--- src/rtl/seg_scan_controller.sv ---
// rtl/seg_scan_controller.sv - memory-mapped 4-digit 7-segment refresh scheduler
// Defining SEG_IRQ_EN adds the sticky frame flag, CTRL.IRQ_EN and the irq output.
module seg_scan_controller #(
  parameter logic [31:0] BASE_ADDR = 32'h0000_4000,
  parameter int unsigned SCAN_DIV  = 50000
) (
  input  logic        clk,
  input  logic        reset,
  input  logic        MemRead,
  input  logic        MemWrite,
  input  logic [31:0] Address,
  input  logic [31:0] WriteData,
  output logic [31:0] ReadData,
  output logic [3:0]  an,
  output logic [6:0]  seg,
  output logic        irq
);
  localparam int DIV_W = $clog2(SCAN_DIV);
  localparam logic [DIV_W-1:0] DIV_LAST = DIV_W'(SCAN_DIV - 1);

  typedef enum logic {MANUAL = 1'b0, SCAN = 1'b1} state_t;

  state_t           state_q, state_d;
  logic [11:0]      raw_q, raw_d;
  logic [15:0]      value_q, value_d;
  logic [3:0]       blank_q, blank_d;
  logic [DIV_W-1:0] div_cnt_q, div_d;
  logic [1:0]       idx_q, idx_d;
  logic [7:0]       frame_q, frame_d;
  logic [3:0]       an_q, an_d;
  logic [6:0]       seg_q, seg_d;
  logic [3:0]       digit;

  logic       sel, wr_raw, wr_value, wr_ctrl, tc, wrap;
  logic [1:0] off;
  logic       unused_bits;

  assign sel      = (Address[31:4] == BASE_ADDR[31:4]);
  assign off      = Address[3:2];
  assign wr_raw   = MemWrite && sel && (off == 2'd0);
  assign wr_value = MemWrite && sel && (off == 2'd1);
  assign wr_ctrl  = MemWrite && sel && (off == 2'd2);
  // A CTRL write restarts the scan, so it overrides a coincident terminal count.
  assign tc       = (state_q == SCAN) && !wr_ctrl && (div_cnt_q == DIV_LAST);
  assign wrap     = tc && (idx_q == 2'd3);
  assign unused_bits = ^{Address[1:0], WriteData[31:16]};

  function automatic logic [6:0] seg_decode(input logic [3:0] d);
    case (d)
      4'h0: seg_decode = 7'h3f;  4'h1: seg_decode = 7'h06;
      4'h2: seg_decode = 7'h5b;  4'h3: seg_decode = 7'h4f;
      4'h4: seg_decode = 7'h66;  4'h5: seg_decode = 7'h6d;
      4'h6: seg_decode = 7'h7d;  4'h7: seg_decode = 7'h07;
      4'h8: seg_decode = 7'h7f;  4'h9: seg_decode = 7'h6f;
      4'ha: seg_decode = 7'h77;  4'hb: seg_decode = 7'h7c;
      4'hc: seg_decode = 7'h58;  4'hd: seg_decode = 7'h5e;
      4'he: seg_decode = 7'h79;  default: seg_decode = 7'h71;
    endcase
  endfunction

`ifdef SEG_IRQ_EN
  logic irq_en_q, flag_q, irq_q, wr_status;
  assign wr_status = MemWrite && sel && (off == 2'd3);

  always_ff @(posedge clk or negedge reset) begin
    if (!reset) begin
      irq_en_q <= 1'b0;
      flag_q   <= 1'b0;
      irq_q    <= 1'b0;
    end else begin
      if (wr_ctrl) irq_en_q <= WriteData[1];
      if (wrap) flag_q <= 1'b1;
      else if (wr_status && WriteData[8]) flag_q <= 1'b0;
      irq_q <= flag_q & irq_en_q;
    end
  end
  assign irq = irq_q;
`else
  assign irq = 1'b0;
`endif

  always_ff @(posedge clk or negedge reset) begin
    if (!reset) begin
      state_q   <= MANUAL;
      raw_q     <= '0;
      value_q   <= '0;
      blank_q   <= '0;
      div_cnt_q <= '0;
      idx_q     <= '0;
      frame_q   <= '0;
      an_q      <= '0;
      seg_q     <= '0;
    end else begin
      state_q   <= state_d;
      raw_q     <= raw_d;
      value_q   <= value_d;
      blank_q   <= blank_d;
      div_cnt_q <= div_d;
      idx_q     <= idx_d;
      frame_q   <= frame_d;
      an_q      <= an_d;
      seg_q     <= seg_d;
    end
  end

  always_comb begin
    state_d = state_q;
    raw_d   = raw_q;
    value_d = value_q;
    blank_d = blank_q;
    div_d   = div_cnt_q;
    idx_d   = idx_q;
    frame_d = frame_q;
    if (wr_raw)   raw_d   = WriteData[11:0];
    if (wr_value) value_d = WriteData[15:0];
    if (wr_ctrl) begin
      state_d = WriteData[0] ? SCAN : MANUAL;
      blank_d = WriteData[7:4];
    end
    case (state_q)
      SCAN: begin
        if (wr_ctrl) begin
          div_d = '0;
          idx_d = '0;
        end else if (tc) begin
          div_d = '0;
          idx_d = idx_q + 2'd1;
          if (wrap) frame_d = frame_q + 8'd1;
        end else begin
          div_d = div_cnt_q + 1'b1;
        end
      end
      default: begin
        div_d = '0;
        idx_d = '0;
      end
    endcase
  end

  // Outputs are a registered view of the committed state, one cycle behind writes.
  always_comb begin
    digit = 4'(value_q >> {idx_q, 2'b00});
    an_d  = raw_q[11:8];
    seg_d = raw_q[6:0];
    if (state_q == SCAN) begin
      an_d  = (4'b0001 << idx_q) & ~blank_q;
      seg_d = blank_q[idx_q] ? 7'h00 : seg_decode(digit);
    end
  end

  assign an  = an_q;
  assign seg = seg_q;

  always_comb begin
    ReadData = '0;
    if (MemRead && sel) begin
      case (off)
        2'd0: ReadData[11:0] = raw_q;
        2'd1: ReadData[15:0] = value_q;
        2'd2: begin
          ReadData[0]   = (state_q == SCAN);
          ReadData[7:4] = blank_q;
`ifdef SEG_IRQ_EN
          ReadData[1]   = irq_en_q;
`endif
        end
        default: begin
          ReadData[1:0]   = idx_q;
          ReadData[23:16] = frame_q;
`ifdef SEG_IRQ_EN
          ReadData[8]     = flag_q;
`endif
        end
      endcase
    end
  end
endmodule

--- config.mk ---
export PLATFORM = ihp-sg13g2
export DESIGN_NAME = seg_scan_controller
export DESIGN_NICKNAME = d
export VERILOG_FILES = /design/src/rtl/seg_scan_controller.sv
export SDC_FILE = /design/constraint.sdc
export NUM_CORES = 1
export LEC_CHECK = 0
export ABC_CLOCK_PERIOD_IN_PS = 4800
export BUFFER_PORTS_ARGS = -buffer_cell sg13g2_buf_2
export CAP_MARGIN = 20
export CELL_PAD_IN_SITES_DETAIL_PLACEMENT = 1
export CELL_PAD_IN_SITES_GLOBAL_PLACEMENT = 2
export CORE_MARGIN = 17
export CORE_UTILIZATION = 38
export DETAILED_ROUTE_END_ITERATION = 10
export GPL_TIMING_DRIVEN = 1
export HOLD_SLACK_MARGIN = 0.06
export PLACE_DENSITY_LB_ADDON = 0.1
export SYNTH_ARGS = -nofsm -noshare
export SYNTH_HDL_FRONTEND = slang
export SYNTH_SLANG_ARGS = --single-unit
--- constraint.sdc ---
create_clock -name clk -period 4.8 [get_ports clk]
set_input_delay 1.44 -clock clk [delete_from_list [all_inputs] [get_ports clk]]
set_output_delay 1.44 -clock clk [all_outputs]
set_load 0.01 [all_outputs]
======== Word-level counts from Yosys, hierarchy flattened ========
Memory sizes are Yosys's and may differ from the RTL's.
Index checks and enable logic that the tools add are counted.
word-level totals
  memories kept ........................... 1
  register bits ........................... 70
  ROM bits ................................ 112
  logic and storage cells ................. 57
  output and inout bits ................... 44
  bits of input ports ..................... 68
memories
  name              depth  bits a word  read ports  clocked after Yosys merged registers in  write ports  line  RTL
  (name not given)  16     7            1           0                                        0            49    case (d)
operators by class
  mux-type cells .......................... 20
  bitwise operators ....................... 3
  shift operators ......................... 2
  reduce and logical (&&, ||, !) cells .... 12
  add/sub/neg operators ................... 3
  order comparisons ....................... 1
  eq/ne operators ......................... 6
operators by type and width
  operator                                                                      number
  16-bit two-way mux                                                            3
  28-bit by 11-bit == test with 1-bit output, second input constant             1
  24-bit two-way mux                                                            1
  16-bit by 1-bit adder with 16-bit output, second input constant               1
  16-bit == test, second input constant                                         1
  16-bit by 4-bit right shift with 4-bit output                                 1
  7-bit two-way mux                                                             2
  4-bit one-hot mux with 3 select lines                                         1
  8-bit by 1-bit adder with 8-bit output, second input constant                 1
  1-bit logical AND                                                             8
  4-bit two-way mux                                                             2
  8-bit two-way mux                                                             1
  4-bit one-hot mux with 2 select lines                                         1
  2-bit two-way mux                                                             3
  1-bit one-hot mux with 3 select lines                                         2
  4-bit bitwise AND                                                             1
  2-bit == test, second input constant                                          2
  4-bit NOT                                                                     1
  2-bit one-hot mux with 2 select lines                                         1
  4-bit AND reduction                                                           1
  1-bit by 2-bit left shift with 4-bit output, first input constant             1
  2-bit by 3-bit less-than comparator with 1-bit output, second input constant  1
  3-bit by 1-bit inequality test with 1-bit output, second input constant       1
  3-bit OR reduction                                                            1
  7 further kinds                                                               8

======== Depth between registers and ports, before layout ========
  depth after elaboration ................. 9
  mapped depth ............................ 8
  mapped depth without buffers ............ 6

======== Least setup slack after synthesis ========
No wires, ideal clock.
  kind .................................... input to output
  from .................................... input Address[7]
  to ...................................... output ReadData[16]
  slack ................................... 0.985 ns
  data arrival time ....................... 2.375 ns
  required time ........................... 3.360 ns
  buffers on the path ..................... 2
  cell stages on the path ................. 8
  path through ............................ nor4_2 nand4_1 nor3_2 and2_1 buf_8 and3_1 buf_4 and2_1
between the ends
  cells in the longest elaborated chain, start to end .. 3
RTL lines
  what                                        line  RTL
  from (decl)                                 11    input logic [31:0] Address,
  28-bit by 11-bit == test with 1-bit output  38    assign sel = (Address[31:4] == BASE_ADDR[31:4]);
  1-bit logical AND                           156   if (MemRead && sel) begin
  24-bit two-way mux                          156
  to (decl)                                   13    output logic [31:0] ReadData,
Every way passes these cells.

======== Final worst setup path ========
  from .................................... input Address[7]
  to ...................................... output ReadData[12]
Same word-level chain as after synthesis.

==> results.txt <==
The run finished, with violations left. The checks that failed: max-fanout violations. The run gives 1 as the max-fanout violation count. End point of the critical path: ReadData[12]. Port buffering added 84 buffers.

The worst setup path is captured at an output port. Counting every instance in the synthesized netlist gives 360. Summed over all failing endpoints, the final setup total negative slack is 0 ns. Routability-driven placement finished with a final weighted congestion of 0.585. Traced cell by cell, the critical path runs through buf_2 > nor4_2 > nand4_1 > nor3_2 > and2_1 > buf_1 > and2_1 > and2_1 > buf_2. Max-cap violations in this run came to 0. Each instance of the synthesized netlist takes up on average 18.7 um2.

The tools report the core area as 17,000 um2. The highest cell delay on the worst timing path is 0.22 ns, and the net count of the finished layout is 543. The maximum clock path buffer count was 2. The number of H-tree branching levels was 4.

The cell occurring most often along the worst timing path was and2_1. The floorplan step set the die height to 167 um. Setup repair after global routing left no endpoint under its margin. Cell count of the worst reg-to-reg path: 7.

The pre-antenna-repair detailed-routing pass consisted of 4 iterations. For the peak ir drop on the vdd network, the log shows 2620 uV. The via total after detailed routing is 2,828, and the clock latency on the worst-skew pair is 0.33 ns.

STA classifies the critical path startpoint as an input pin. Post-CTS repair changed the size of 0 cells. The number of different library cells used by synthesis comes to 34.

For the clock sink total, the log shows 70. After detailed routing, the average wire length per cell comes to 29.8 um. The most frequent cell after synthesis is dfrbpq_1. After legalization and detailed placement, the total HPWL measured 11.4 mm. The area growth from synthesis to layout is 17.9%. For the first-iteration detailed-routing DRC count, the log shows 89. The run gives 0.00521 ns as the clock skew.

The tools report the fraction of the yosys area taken by sequential cells as 0.511. The logs give 0 for the setup-violating endpoint count in the final report and 0 for the number of endpoints with negative hold slack in the final report. The worst min-delay path class was register to register. For this run, design rule violations remaining after detail routing come to 0. The tools report the launch point of the critical path as Address[7]. Sorting the synthesized cells by area gives the leading types as dfrbpq_1, mux2_1, nor2_1. The number of CTS-inserted buffers was 17; the minimum clock period was 4.12 ns. The number of max-slew violations in the final report is 0, and the largest net degree at the start of global routing is 17.

The via count normalized by instance count was 5.86. The ratio of cells with drive above 1 in the final layout works out to 0.224. The run gives 0 as the post-CTS setup buffer count. Static timing analysis puts the maximum clock frequency at 0.243 GHz. The start-to-end type of the worst setup path was input pin to output port. Among all flip-flop cells after synthesis, the most frequent one is dfrbpq_1. The tools report the count of yosys warnings during synthesis as 1. Measured along the x axis, the die boundary spans 167 um.

The detail route stage leaves a number of antenna-violating nets equal to 0. The share of Yosys cell area claimed by the top area cell type was 0.511. In this run, post-CTS hold repair placed 0 buffers. The final standard cell utilization of the core was 0.465; the instance area after placement was 7470 um2.

Global routing finished with a remaining overflow of 0. The reg-to-reg startpoint is idx_q[1]. The slowest stage cell on the critical path is nand4_1. After clock tree synthesis, the clock-pin slew on the worst setup and hold paths is 0.03 ns. The global routing usage summed across all routing layers is 0.0726, and the arrival time reported for the critical path endpoint is 2.68 ns. The flow inserted 0 tap cells. The count of pins on the block boundary came out at 112.

The most area-hungry cell type in the Yosys netlist is dfrbpq_1. Synthesis inferred 70 register bits. The first global-routing pass estimated 22.5 mm of wire. The mapped netlist covers 6720 um2.

In this run the power density over the cells is 156 nW/um2. The share of the clock period used by the worst path works out to 0.858. For the number of global-route vias before repair, the log shows 3,260. The post-route standard cell area excluding fillers was 7920 um2. The number of antenna diodes in the final layout is 0. At the pin with the least slew margin, the transition time is 0.266 ns. After floorplanning, the core was divided into 34 placement rows. The commonest cells after synthesis are dfrbpq_1, nor2_1, mux2_1.

In this run the worst path has a maximum fanout of 7. The register-to-register path setup slack was 3.23 ns. The root buffer cell chosen for the clock tree is buf_4. TritonCTS built the clock tree.

The critical path data required time was 3.36 ns; the standby leakage power was 0.566 uW. The tools report the total routed wirelength as 14.4 mm. The tools report the initial antenna violation count as 0.

The worst register-to-register path ends at seg[1]. The normalized max-slew margin was 0.894. The initial cell density of the core was 0.394. The tools report the die area as 27,900 um2.
==> sequential cells by signal, summed over array words and instances, names as in the netlist <==
name,cells
raw_q,12
blank_q,4
frame_q,8
an,4
idx_q,2
state_q,1
value_q,16
seg,7
div_cnt_q,16
==> cell families after synthesis <==
kind of cell,Yosys count,share of synthesized area
simple gates,153,0.209
flops,70,0.511
mux,39,0.123
buf+inv,38,0.0508
compound gates,32,0.0473
xor+xnor,27,0.0584
other cells,1,0.00108
==> how the worst min path moves through the flow <==
stage / end / depth (start not counted) / slack, ns / startpoint
5_1_grt: frame_q[7] / 1 / 0.30 / frame_q[7]
3_3_place_gp: frame_q[7] / 1 / 0.27 / frame_q[7]
3_5_place_dp: frame_q[7] / 1 / 0.27 / frame_q[7]
2_1_floorplan: frame_q[7] / 1 / 0.25 / frame_q[7]
4_1_cts: frame_q[7] / 1 / 0.28 / frame_q[7]
6_report: frame_q[7] / 1 / 0.28 / frame_q[7]
==> critical path, delay by kind of cell <==
family | cells | cell delay [ns]
buf+inv | 3 | 0.29
simple gates | 6 | 0.94
==> area by class of cell <==
cell class | instances | area (um2)
inverters | 14 | 76.2
repair buffers | 112 | 965
multi-input cells | 251 | 2940
tie cells | 9 | 65.3
fillers | 1150 | 9110
flip-flops and latches | 70 | 3430
clock buffers | 17 | 392
clock inverters | 10 | 54.4
==> per-stage QoR <==
step / total power [uW] / hold WS [ns] / instances / setup WS, ns
floorplan: 794 / 0.255 / 368 / 0.985
global placement: 818 / 0.266 / 456 / 0.673
detailed placement: 819 / 0.272 / 456 / 0.667
CTS: 1250 / 0.279 / 483 / 0.664
global route: 1280 / 0.297 / 483 / 0.531
finish: 1240 / 0.276 / 483 / 0.682
==> report_power, final <==
part,switching [uW],internal (uW)
logic,19.7,14.0
registers,0.00000645,777
clock network,169,257
total,188,1050
==> routing by layer <==
| layer | wire, um | track usage |
|---|---|---|
| Metal5 | 0 | 0 |
| Metal4 | 60 | 0 |
| Metal3 | 7280 | 0.129 |
| Metal2 | 7050 | 0.165 |
==> layout by cell type (no fill, tap or decap) <==
cell type  count
xor2_1        11
a21oi_1        9
a21o_1         1
nor4_2         3
nand3_1       13
mux2_1        33
buf_2         84
nand2_2        2
or4_1          3
and3_1         1
inv_1         24
and4_1         2
mux4_1         6
o21ai_1       15
dfrbpq_1      70
nand4_1        7
tielo          9
xnor2_1       16
buf_4          1
nor2_1        36
nand3b_1       1
buf_1         28
nor3_2         1
nor2b_1        9
nor2_2         1
a22oi_1        4
nand2_1       19
buf_8         16
nor3_1         5
a221oi_1       3
nor4_1         8
or2_1          4
and2_1        27
nand2b_1      11
(Power assumes the default switching activity.)
